[src/rtl/proc_pkg.sv]
// Shared types and defaults for the 9-bit processor program-flow logic.
package proc_pkg;
  localparam int PCW_DEFAULT  = 10;
  localparam int CNTW_DEFAULT = 16;
  localparam int LUT_DEPTH    = 4;

  typedef enum logic [1:0] {
    IDLE = 2'd0,
    RUN  = 2'd1,
    WAIT = 2'd2,
    DONE = 2'd3
  } seq_state_t;

  // Decoder outputs consumed by the sequencer in one bundle.
  typedef struct packed {
    logic       branch;
    logic [1:0] how_high;
    logic       mem_read;
    logic       halt;
  } dec_t;
endpackage

[src/rtl/branch_lut.sv]
// Branch-target table: one synchronous write port, one combinational read port.
module branch_lut
  import proc_pkg::*;
#(
  parameter int PCW = PCW_DEFAULT
) (
  input  logic           clk,
  input  logic           reset_n,
  input  logic           we,
  input  logic [1:0]     waddr,
  input  logic [PCW-1:0] wdata,
  input  logic [1:0]     raddr,
  output logic [PCW-1:0] rdata
);
  logic [LUT_DEPTH-1:0][PCW-1:0] ent;

  for (genvar g = 0; g < LUT_DEPTH; g++) begin : g_ent
    always_ff @(posedge clk or negedge reset_n) begin
      if (!reset_n)                    ent[g] <= '0;
      else if (we && waddr == 2'(g))   ent[g] <= wdata;
    end
  end

  // Read sees the pre-edge contents, so a same-cycle write is not forwarded.
  assign rdata = ent[raddr];
endmodule

[src/rtl/pc_sequencer.sv]
// Program-flow controller: PC, run/wait/done FSM, commit enable, retire counter.
module pc_sequencer
  import proc_pkg::*;
#(
  parameter int PCW  = PCW_DEFAULT,
  parameter int CNTW = CNTW_DEFAULT
) (
  input  logic            clk,
  input  logic            reset_n,
  input  logic            start,
  input  logic            branch,
  input  logic [1:0]      how_high,
  input  logic            mem_read,
  input  logic            halt,
  input  logic            lut_we,
  input  logic [1:0]      lut_addr,
  input  logic [PCW-1:0]  lut_data,
  output logic [PCW-1:0]  pc,
  output logic            instr_valid,
  output logic            busy,
  output logic            done,
  output logic [CNTW-1:0] instr_count
);
  seq_state_t     state, state_nxt;
  dec_t           dec;
  logic [PCW-1:0] pc_nxt, lut_rd;
  logic           commit, restart;

  assign dec = '{branch: branch, how_high: how_high, mem_read: mem_read, halt: halt};

  branch_lut #(.PCW(PCW)) u_lut (
    .clk     (clk),
    .reset_n (reset_n),
    .we      (lut_we),
    .waddr   (lut_addr),
    .wdata   (lut_data),
    .raddr   (dec.how_high),
    .rdata   (lut_rd)
  );

  always_comb begin
    state_nxt = state;
    pc_nxt    = pc;
    commit    = 1'b0;
    restart   = 1'b0;
    case (state)
      IDLE, DONE: if (start) begin
        state_nxt = RUN;
        pc_nxt    = '0;
        restart   = 1'b1;
      end
      RUN: begin
        if (dec.halt) begin
          state_nxt = DONE;
          commit    = 1'b1;
        end else if (dec.mem_read) begin
          state_nxt = WAIT;
        end else if (dec.branch) begin
          pc_nxt = lut_rd;
          commit = 1'b1;
        end else begin
          pc_nxt = pc + PCW'(1);
          commit = 1'b1;
        end
      end
      // Second cycle of a load: writeback lands, decoder inputs are ignored.
      WAIT: begin
        state_nxt = RUN;
        pc_nxt    = pc + PCW'(1);
        commit    = 1'b1;
      end
      default: state_nxt = IDLE;
    endcase
  end

  always_ff @(posedge clk or negedge reset_n) begin
    if (!reset_n) begin
      state       <= IDLE;
      pc          <= '0;
      instr_count <= '0;
    end else begin
      state <= state_nxt;
      pc    <= pc_nxt;
      if (restart)                            instr_count <= '0;
      else if (commit && instr_count != '1)   instr_count <= instr_count + CNTW'(1);
    end
  end

  // commit is only ever raised in RUN/WAIT, so it doubles as the write enable.
  assign instr_valid = commit;
  assign busy        = (state == RUN) || (state == WAIT);
  assign done        = (state == DONE);
endmodule
[config.mk]
export PLATFORM = ihp-sg13g2
export DESIGN_NAME = pc_sequencer
export DESIGN_NICKNAME = d
export VERILOG_FILES = /design/src/rtl/proc_pkg.sv /design/src/rtl/branch_lut.sv /design/src/rtl/pc_sequencer.sv
export SDC_FILE = /design/constraint.sdc
export NUM_CORES = 1
export LEC_CHECK = 0
export ABC_AREA = 1
export BUFFER_PORTS_ARGS = -buffer_cell sg13g2_buf_4
export CAP_MARGIN = 5
export CORE_MARGIN = 20
export CORE_UTILIZATION = 38
export DETAILED_ROUTE_END_ITERATION = 10
export MAX_ROUTING_LAYER = Metal4
export PLACE_DENSITY = 0.62
export REMOVE_ABC_BUFFERS = 1
export SLEW_MARGIN = 30
export SYNTH_ARGS = -nofsm -noshare
export SYNTH_HDL_FRONTEND = slang
export SYNTH_SLANG_ARGS = --single-unit
export TNS_END_PERCENT = 50
[constraint.sdc]
create_clock -name clk -period 3.9 [get_ports clk]
set_clock_uncertainty 0.1 [all_clocks]
set_input_delay 0.195 -clock clk [delete_from_list [all_inputs] [get_ports clk]]
set_output_delay 0.195 -clock clk [all_outputs]
set_load 0.1 [all_outputs]
### Word level (Yosys, flattened, before mapping)

Index checks and enable logic that the tools add are counted.

| storage, ports and cells | value |
|---|---|
| bits in registers | 68 |
| bits of input ports | 21 |
| output and inout port bits | 29 |
| word-level logic and storage cells | 51 |

| operators by class | value |
|---|---|
| $add $sub $neg | 2 |
| magnitude comparators | 1 |
| equality and inequality tests | 11 |
| mux-type cells | 18 |
| reductions and logical operators | 12 |

Operator list:

| kind | count |
|---|---|
| two-way mux 10 bit | 5 |
| two-way mux 16 bit | 2 |
| case mux 10 bit (3 select lines) | 1 |
| binary-select mux 10 bit (select 2 bit) | 1 |
| adder 16 x 1 -> 16 bit, second input constant | 1 |
| inequality test 16 bit, second input constant | 1 |
| adder 10 x 1 -> 10 bit, second input constant | 1 |
| equality test 2 bit, second input constant | 4 |
| two-way mux 2 bit | 3 |
| inequality test 2 bit, second input constant | 3 |
| case mux 2 bit (3 select lines) | 1 |
| logical AND 1 bit | 5 |
| equality test 2 x 1 -> 1 bit, second input constant | 2 |
| logical NOT 2 bit | 2 |
| two-way mux 1 bit | 4 |
| < comparator 2 x 3 -> 1 bit, second input constant | 1 |
| inequality test 3 bit, second input constant | 1 |
| AND reduction 3 bit | 1 |
| case mux 1 bit (2 select lines) | 1 |
| AND reduction 2 bit | 1 |
| nonzero test 2 bit | 1 |
| OR reduction 2 bit | 1 |
| logical OR 1 bit | 1 |

### Depth between registers and ports, before layout

Gate-level depths: netlist of the first run.

| logic depth | value |
|---|---|
| depth in word-level cells | 6 |
| mapped depth | 15 |
| depth with buffers taken out | 15 |

### Cells and area by module

A second synthesis of the first run with hierarchy kept.

| unflattened totals | value |
|---|---|
| cells, all modules | 494 |
| area total of the unflattened synthesis | 6805.4 um2 |

Modules (own cells, without submodules):

| module | times used | cells each | area each (um2) | sequential area each (um2) |
|---|---|---|---|---|
| branch_lut | 1 | 276 | 3828.4 | 1959.6 |
| pc_sequencer | 1 | 218 | 2977.1 | 1371.7 |

### Least setup slack after synthesis of the first run

OpenSTA, ideal clock, no wires.

| timing path | value |
|---|---|
| path kind | register -> register |
| start point | register instr_count[0] |
| end point | register instr_count[10] |
| library setup time | 0.123 ns |
| arrival | 1.845 ns |
| data required time | 3.677 ns |
| setup slack | 1.832 ns |
| stages on the path, launching flop included | 12 |
| path buffers | 1 |
| period minus slack after synthesis | 2.068 ns |
| path through | dfrbpq_1 nand2_2 nor3_2 nand4_1 nor3_2 nand4_1 nor3_2 nand3_1 nand2_2 buf_8 nand3_1 nand2_1 |

| between the ends | value |
|---|---|
| cells in the longest elaborated chain, start to end | 3 |
| elaborated cells on any way between the ends | 6 |
| those cells by class | add/sub (1); eq/ne (1); mux (2); reduce/logical (2) |

RTL lines:

| element | RTL line | RTL |
|---|---|---|
| start, declared | pc_sequencer.sv:22 | `output logic [CNTW-1:0] instr_count` |
| start signal, assigned | pc_sequencer.sv:85 | `else if (commit && instr_count != '1) instr_count <= instr_count + CNTW'(1);` |
| adder 16 x 1 -> 16 bit / inequality test 16 bit (equally long branches) | pc_sequencer.sv:85 |  |
| two-way mux 16 bit / logical AND 1 bit (equally long branches) | pc_sequencer.sv:85 |  |
| two-way mux 16 bit / nonzero test 2 bit (equally long branches) | - |  |

Several ways; a longest one is shown, not always the timed one. The select of a mux whose other input is x is not followed.
A chain may end at the register's enable or synchronous reset.

### Worst setup path after layout of the first run

| timing path | value |
|---|---|
| start point | register instr_count[0] |
| end point | register instr_count[14] |

Same word-level chain as after synthesis.

==> results of run 1 <==
-- power by group through the flow --
stage | Sequential, mW | Clock [mW] | Combinational, mW
final | 1.18 | 0.523 | 0.738
after global routing | 1.19 | 0.564 | 0.801
after CTS | 1.18 | 0.533 | 0.743
after detailed placement | 1.19 | 0 | 0.733
after global placement | 1.19 | 0 | 0.725
after floorplan | 1.39 | 0 | 0.304
-- cells by family after synthesis --
kind of cell    count (synthesis)  synth area share
xor+xnor                        6           0.01395
buf+inv                        81           0.08053
compound gates                108            0.1639
simple gates                  160            0.2079
flops                          68            0.5337
-- cells in the mapped netlist --
master	n	area (um^2)
nand2b_1	2	18.14
nand2_2	4	43.55
a21o_1	1	12.70
nand2_1	87	631.4
xnor2_1	5	72.58
nor3_1	5	45.36
a21oi_1	32	290.3
xor2_1	1	14.52
buf_1	14	101.6
buf_4	2	29.03
buf_8	1	23.59
o21ai_1	63	571.5
nand4_1	9	97.98
inv_1	64	348.4
nand3_1	21	190.5
a221oi_1	5	72.58
dfrbpq_1	68	3331
and3_1	1	12.70
and2_1	1	9.072
a22oi_1	7	75.94
nor2_1	25	181.4
nor2b_1	2	18.14
nor3_2	3	48.99
-- layer usage --
layer   wire length (um)  share of wire
Metal2              6315           0.52
Metal3              5713           0.47
Metal5                 0              0
Metal4               122          0.010
-- how the worst max path moves through the flow --
stage	end	slack, ps	depth (start not counted)
2_1_floorplan	instr_count[9]	1540	11
3_3_place_gp	instr_count[14]	1810	12
3_5_place_dp	instr_count[14]	1690	12
4_1_cts	instr_count[14]	1690	12
5_1_grt	instr_count[14]	1350	12
6_report	instr_count[14]	1670	12
-- metrics by stage --
step / cells / area, um^2 / setup slack (ps)
after floorplan: 406 / 6087 / 1544
after global placement: 487 / 7031 / 1814
after detailed placement: 487 / 7031 / 1690
after CTS: 525 / 7635 / 1686
after global routing: 527 / 7668 / 1349
final: 527 / 7668 / 1673
-- tightest hold or removal path, stage by stage --
cell and delay, ps:
buf_4 60, inv_1 80, o21ai_1 80
-- layout by cell type, fill, tap and decap left out, types with 2 or more instances in the layout --
cell type / synthesis / routed
nor2_1: 25 / 25
dfrbpq_1: 68 / 68
inv_1: 64 / 76
buf_1: 14 / 32
a21oi_1: 32 / 32
nand2_2: 4 / 4
nor2b_1: 2 / 2
xnor2_1: 5 / 5
a221oi_1: 5 / 5
a22oi_1: 7 / 7
nor3_2: 3 / 3
dlygate4sd3_1: 0 / 11
nand2b_1: 2 / 2
o21ai_1: 63 / 63
nand3_1: 21 / 21
nand4_1: 9 / 9
nor3_1: 5 / 5
nand2_1: 87 / 87
buf_4: 2 / 50
buf_8: 1 / 16
-- flip-flops by register name, summed over array words and instances, names as in the netlist --
signal and flops:
state 2, instr_count 16, u_lut.ent 40, pc 10
-- layout make-up --
type / count / area share
multi-input cells: 274 / 0.3140
clock buffers: 17 / 0.05111
repair buffers: 92 / 0.1465
flip-flops and latches: 68 / 0.4345
clock inverters: 12 / 0.008519
inverters: 64 / 0.04543
-- what timing repair did --
item                                   in CTS  in global routing
hold buffers                                9                  2
endpoints found under the hold margin      32                  6
resized for setup                           0                  0
==> impl_metrics.py, run 1 <==
metrics = {
    "run_status": {
        "outcome": "finished with violations",
        "violations": "fanout limit",
    },
    "route": {
        "drt_wl_total_um": 12150,
        "routed-via-count": 3074,
        "dr.pass1.iters": 4,
        "drc_errors": 0,
        "wl_per_cell_um": 23.06,
        "detail_route.iter0.violations": 83,
        "via_per_inst": 5.833,
        "drtAntennaViolNets": 0,
    },
    "finish": {
        "n_antenna_cell": 0,
        "multiInputGateArea_um2": 2408,
        "area_growth_pct": 22.85,
        "fin_util": 0.4814,
        "fin_nets": 538,
        "ff_latch_area_um2": 3331,
        "drive_above_1_share": 0.1385,
        "nFillCells": 985,
    },
    "synthesis": {
        "netlist_area_um2": 6242,
        "yosysSeqAreaShare": 0.5337,
        "ys_types": 23,
        "ys_warn_count": 1,
        "syn_area_per_cell_um2": 14.76,
        "ys_seq_elements": 68,
        "syn_inst": 423,
    },
    "clock_tree": {
        "cts_setup_buffers": 0,
        "path_clk_slew_ps": 30,
        "cts_htree_levels": 4,
        "clk_latency_ps": 340,
        "cts.sink_count": 68,
        "cts_tree": "built",
        "cts_buffer_depth": 2,
        "cts_root_buf": "buf_4",
        "numCtsBuffers": 17,
    },
    "place": {
        "place_congestion": 0.6051,
        "numPortBuffers": 49,
        "place_hpwl_um": 9104,
    },
    "floorplan": {
        "die_w_um": 168.2,
        "num_tap_cells": 0,
        "initial_core_util": 0.3919,
        "core_area_um2": 15930,
        "die_area_um2": 28280,
        "die_h_um": 168.2,
        "pin_count": 50,
        "rows": 33,
    },
    "sta": {
        "worstMarginPinSlew_ps": 366.5,
        "slew_headroom": 0.8538,
        "slew_violations": 0,
        "setup_violations": 0,
        "drv_fanout": 1,
        "tns_ps": 0,
        "max_freq_mhz": 449.1,
        "whs_ps": 14.71,
        "fin_crit_sh": 0.5709,
        "grt_setup_unrepaired": "false",
        "finalHoldViolations": 0,
        "fin_crit_ps": 2227,
    },
    "setup_path": {
        "cp-startpoint": "instr_count[0]",
        "slowest_stage": "nand3_1",
        "r2r_setup_slack_ps": 1670,
        "crit_path_max_incr_delay_ps": 300,
        "worstPathCellList": "nand2_2 > nor3_2 > nand4_1 > nor3_2 > nand4_1 > nor3_2 > nand3_1 > nand2_2 > buf_1 > nand2_1 > nand2_1 > nand2_1",
        "cp_max_fo": 8,
        "r2r_start": "instr_count[0]",
        "reg2reg_to": "instr_count[14]",
        "cp-start-kind": "flop",
        "required_ps": 4020,
        "path_buf_inv": 1,
        "critPathKind": "flop to flop",
        "r2r_cells": 12,
        "cp-end-kind": "flop",
        "critical-path-top-delay-family": "simple AND/OR/NAND/NOR gates",
        "cp.arrival_ps": 2350,
    },
    "job": {
        "max_cap_viol_count": 0,
    },
    "global_routing": {
        "groute.usage.overall": 0.08551,
        "grt_pass1_vias": 3280,
        "use_metal3": 0.1007,
        "grtUsagemetal4": 0,
        "grt_max_degree": 17,
        "grt_overflow": 0,
        "grt_pass1_wl_um": 19840,
        "antenna_found_initial": 0,
        "grtUsagemetal2": 0.1511,
        "grt-busiest-layer": "Metal2",
    },
    "power_and_ir_drop": {
        "pwr-share-seq": 0.484,
        "p_int_mw": 1.648,
        "p_total_mw": 2.443,
        "combPwrFrac": 0.302,
        "ir_drop_uv": 4167,
        "p_sw_mw": 0.7952,
        "p_leak_nw": 553.0,
        "sw_frac_of_total": 0.3255,
        "p_per_area_nw_per_um2": 318.7,
        "clock_power_share": 0.214,
    },
    "worst_hold_path": {
        "worstHoldStart": "lut_data[3]",
        "hold_class": "input pin to flop",
        "hold_path_depth": 3,
        "hold_end": "u_lut.ent[33]",
    },
}
No activity file was read; power rests on OpenSTA's default activity.
==> run 2: changes to the inputs <==
- PLACE_DENSITY: 0.62 -> 0.65
- clock period: 3.9 -> 2 ns (I/O delays scaled with it)
==> impl_metrics.py, run 2 (synthesis results as in run 1) <==
metrics = {
    "setup_path": {
        "slowest_stage": "dfrbpq_1",
        "r2r_start": "instr_count[0]",
        "cp.arrival_ps": 1940,
        "worstPathCellList": "nand2_2 > nor3_2 > nand4_1 > nor3_2 > nand4_1 > nor3_2 > nand3_1 > buf_2 > buf_1 > nand2_2 > nand2_1 > nor2_1",
        "cp-end-kind": "flop",
        "path_buf_inv": 2,
        "critical-path-top-delay-family": "simple AND/OR/NAND/NOR gates",
        "r2r_setup_slack_ps": 170,
        "cp-start-kind": "flop",
        "r2r_cells": 12,
        "cp_max_fo": 8,
        "crit_path_max_incr_delay_ps": 220,
        "reg2reg_to": "instr_count[6]",
        "critPathKind": "flop to flop",
        "required_ps": 2110,
        "cp_common_cell": "nor3_2",
    },
    "global_routing": {
        "grt_pass1_vias": 3410,
        "groute.usage.overall": 0.08439,
        "grt_pass1_wl_um": 20180,
        "antenna_found_initial": 0,
        "grt_overflow": 0,
        "grt_max_degree": 17,
    },
    "sta": {
        "whs_ps": 13.41,
        "max_freq_mhz": 547.9,
        "slew_violations": 0,
        "worstMarginPinSlew_ps": 315.1,
        "setup_violations": 0,
        "fin_crit_sh": 0.9126,
        "drv_fanout": 1,
        "finalHoldViolations": 0,
        "setup_ws_ps": 174.7,
        "grt_setup_unrepaired": "false",
        "slew_headroom": 0.8743,
        "fin_crit_ps": 1825,
    },
    "route": {
        "metal4_length_um": 180,
        "drt_wl_total_um": 12070,
        "drtAntennaViolNets": 0,
        "via_per_inst": 5.849,
        "detail_route.iter0.violations": 98,
        "wl_metal3_um": 5327,
        "wl_per_cell_um": 22.18,
        "dr.pass1.iters": 4,
        "wl_metal2_um": 6559,
        "routed-via-count": 3182,
        "drc_errors": 0,
    },
    "finish": {
        "area_growth_pct": 26.25,
        "largest_register_ffs": 40,
        "mostFrequentLayoutCells": "87 x nand2_1, 76 x inv_1, 68 x dfrbpq_1",
        "drive_above_1_share": 0.1415,
        "layout_commonest_cell": "nand2_1",
        "largest-register": "u_lut.ent",
        "multiInputGateArea_um2": 2408,
        "top_regs": "u_lut.ent: 40 flops, instr_count: 16 flops, pc: 10 flops",
        "fin_nets": 555,
        "ff_latch_area_um2": 3331,
        "n_antenna_cell": 0,
        "nFillCells": 968,
    },
    "place": {
        "place_hpwl_um": 9298,
        "place_congestion": 0.5902,
        "numPortBuffers": 49,
        "dp_slack_ps": 167.1,
    },
    "clock_tree": {
        "cts.sink_count": 68,
        "cts_htree_levels": 4,
        "numCtsBuffers": 17,
        "cts_tree": "built",
        "cts_buffer_depth": 2,
        "cts_root_buf": "buf_4",
        "path_clk_slew_ps": 30,
        "clk_latency_ps": 330,
    },
    "floorplan": {
        "pin_count": 50,
        "core_area_um2": 15930,
        "die_area_um2": 28280,
        "initial_core_util": 0.3919,
        "die_h_um": 168.2,
        "rows": 33,
        "die_w_um": 168.2,
        "num_tap_cells": 0,
    },
    "run_status": {
        "outcome": "finished with violations",
        "violations": "fanout limit",
    },
    "power_and_ir_drop": {
        "p_leak_nw": 542.7,
        "p_per_area_nw_per_um2": 607.9,
        "ir_drop_uv": 16260,
    },
    "job": {
        "max_cap_viol_count": 0,
    },
    "worst_hold_path": {
        "hold_class": "input pin to asynchronous set/reset pin",
    },
}
[run 2: changes by cell type in the layout (fill, tap and decap cells not counted), sizes merged]
cell         change
dlygate4sd3      +9
buf              +8
[run 2: worst max path at each step]
stage / startpoint / end / slack, ps / depth (start not counted)
3_3_place_gp: instr_count[0] / instr_count[6] / 270 / 12
2_1_floorplan: instr_count[0] / instr_count[9] / -360 / 11
4_1_cts: instr_count[0] / instr_count[6] / 160 / 12
3_5_place_dp: instr_count[0] / instr_count[6] / 170 / 12
5_1_grt: instr_count[0] / instr_count[6] / 6 / 12
6_report: instr_count[0] / instr_count[6] / 170 / 12
[run 2: area by class of cell]
cell class | instances | area share
Clock buffer | 17 | 0.04974
Clock inverter | 12 | 0.008289
Inverter | 64 | 0.04421
Multi-Input combinational cell | 274 | 0.3055
Sequential cell | 68 | 0.4227
Timing Repair Buffer | 109 | 0.1695
[run 2: what timing repair did]
action | in CTS | in global routing
hold buffers | 20 | 0
hold endpoints to repair | 47 | 0
resized for setup | 0 | 2
setup endpoints to repair | 0 | 8
setup buffers | 0 | 2
[run 2: routing by layer]
metal   track usage  share of wire  up-vias
Metal1            -              -     1676
Metal5            -              0        -
Metal2       0.1522           0.54     1460
Metal3      0.09702           0.44       46
Metal4            0          0.015        0
[run 2: per-stage QoR]
stage | power (mW) | std cells | utilization | area, um^2 | setup TNS, ps
2_1_floorplan | 3.309 | 406 | - | 6087 | -4389
3_3_place_gp | 3.734 | 493 | 0.4444 | 7078 | 0
3_5_place_dp | 3.755 | 493 | 0.4444 | 7078 | 0
4_1_cts | 4.817 | 542 | 0.4936 | 7862 | 0
5_1_grt | 5.006 | 544 | 0.4948 | 7880 | 0
6_report | 4.790 | 544 | 0.4948 | 7880 | 0
[run 2: where the power goes]
| group | switching [mW] | internal (mW) |
|---|---|---|
| Clock | 0.398 | 0.620 |
| Sequential | 0.116 | 2.19 |
| Combinational | 1.03 | 0.428 |
| Total | 1.55 | 3.24 |
[run 2: worst reg2reg max path, delay by kind of cell (launching register included)]
kind / cells / stage delay [ps]
buffers and inverters: 2 / 270
flip-flops: 1 / 220
AND/OR/NAND/NOR: 10 / 1120
==> run 3: changes to the inputs <==
- BUFFER_PORTS_ARGS: -buffer_cell sg13g2_buf_4 -> default
- DONT_BUFFER_PORTS: default -> 1
- PLACE_DENSITY: 0.65 -> 0.61
==> impl_metrics.py, run 3 (synthesis results as in run 1) <==
metrics = {
    "clock_tree": {
        "cts_tree": "built",
        "cts.sink_count": 68,
        "cts_htree_levels": 4,
        "numCtsBuffers": 17,
        "clk_latency_ps": 330,
        "cts_root_buf": "buf_4",
        "path_clk_slew_ps": 30,
        "cts_buffer_depth": 2,
    },
    "place": {
        "numPortBuffers": 0,
        "dp_slack_ps": 92.55,
        "place_congestion": 0.5840,
        "dpl-instance-area_um2": 6414,
        "place_hpwl_um": 8544,
    },
    "sta": {
        "max_freq_mhz": 532.4,
        "finalHoldViolations": 0,
        "slew_violations": 0,
        "fin_crit_sh": 0.9392,
        "worstMarginPinSlew_ps": 509.9,
        "drv_fanout": 2,
        "fin_crit_ps": 1878,
        "setup_violations": 0,
        "setup_ws_ps": 121.7,
        "slew_headroom": 0.7966,
    },
    "finish": {
        "area_growth_pct": 19.13,
        "ff_latch_area_um2": 3331,
        "fin_area_um2": 7435,
        "drive_above_1_share": 0.06408,
        "fin_nets": 526,
        "multiInputGateArea_um2": 2415,
        "largest-register": "u_lut.ent",
        "top_regs": "u_lut.ent: 40 flops, instr_count: 16 flops, pc: 10 flops",
        "n_antenna_cell": 0,
        "largest_register_ffs": 40,
        "nFillCells": 965,
        "mostFrequentLayoutCells": "87 x nand2_1, 75 x inv_1, 68 x dfrbpq_1",
        "layout_commonest_cell": "nand2_1",
    },
    "run_status": {
        "violations": "fanout limit",
        "outcome": "finished with violations",
    },
    "route": {
        "detail_route.iter0.violations": 136,
        "drtAntennaViolNets": 0,
        "wl_per_cell_um": 24.08,
        "via_per_inst": 5.990,
        "drt_wl_total_um": 12400,
        "drc_errors": 0,
        "dr.pass1.iters": 4,
        "routed-via-count": 3085,
    },
    "setup_path": {
        "critPathKind": "input pin to flop",
        "required_ps": 2120,
        "cp_max_fo": 8,
        "cp-end-kind": "flop",
        "cp.arrival_ps": 1990,
        "cp-start-kind": "input pin",
    },
    "floorplan": {
        "num_tap_cells": 0,
        "die_w_um": 168.2,
        "die_h_um": 168.2,
        "pin_count": 50,
        "initial_core_util": 0.3919,
        "rows": 33,
        "die_area_um2": 28280,
        "core_area_um2": 15930,
    },
    "global_routing": {
        "groute.usage.overall": 0.08517,
        "antenna_found_initial": 0,
        "grt_max_degree": 69,
        "grt_pass1_wl_um": 19790,
        "grt_pass1_vias": 3198,
        "grt_overflow": 0,
    },
    "job": {
        "max_cap_viol_count": 0,
    },
    "power_and_ir_drop": {
        "p_per_area_nw_per_um2": 628.2,
        "ir_drop_uv": 9296,
        "p_leak_nw": 566.7,
    },
    "worst_hold_path": {
        "hold_class": "input pin to flop",
    },
}
[run 3: layer usage]
| metal | share of wire | up-vias | wire (um) | global-route usage |
|---|---|---|---|---|
| Metal2 | 0.51 | 1438 | 6358 | 0.1530 |
| Metal5 | 0 | - | 0 | - |
| Metal1 | - | 1609 | - | - |
| Metal3 | 0.46 | 38 | 5763 | 0.09751 |
| Metal4 | 0.023 | 0 | 281 | 0.001128 |
[run 3: timing repair]
action	CTS	global route
endpoints found under the setup margin	0	11
hold buffers	27	2
setup buffers	0	4
endpoints found under the hold margin	125	68
resized for setup	0	7
[run 3: power breakdown]
part | total [mW] | internal [mW] | switching, mW
registers | 2.33 | 2.19 | 0.139
clock network | 1.02 | 0.620 | 0.400
logic | 1.32 | 0.316 | 1.00
[run 3: critical path, stage by stage]
cell and delay [ps]:
dlygate4sd3_1 480, buf_2 170, buf_2 140, a21oi_1 80, o21ai_1 60, nand3_1 100
dlygate4sd3_1 410, a22oi_1 80, dlygate4sd3_1 380
[run 3: final timing paths]
| path | from | to | slack [ps] | depth (start not counted) |
|---|---|---|---|---|
| max in group asynchronous | reset_n | u_lut.ent[33] | 1380 | 2 |
| setup / recovery | how_high[0] | pc[2] | 120 | 9 |
| hold reg to reg | u_lut.ent[18] | u_lut.ent[18] | 190 | 2 |
| hold / removal | how_high[1] | pc[8] | 10 | 6 |
| min in group asynchronous | reset_n | instr_count[7] | 360 | 2 |
| setup reg to reg | instr_count[0] | instr_count[7] | 140 | 13 |
[run 3: through the flow]
step           hold WS [ps]  utilization  power, mW  TNS (ps)  std cells
2_1_floorplan         81.23            -      3.309     -4389        406
3_3_place_gp          86.59       0.4027      3.546         0        451
3_5_place_dp          93.15       0.4027      3.568         0        451
4_1_cts              -214.2       0.4591      4.664         0        507
5_1_grt               21.25       0.4668      4.870    -17.09        515
6_report              10.43       0.4668      4.671         0        515
[run 3: area by class of cell]
type | count | share of cell area
clock buffer | 17 | 0.05271
clock inverter | 12 | 0.008785
inverter | 64 | 0.04710
multi-input combinational | 274 | 0.3248
sequential | 68 | 0.4480
timing repair buffer | 80 | 0.1186
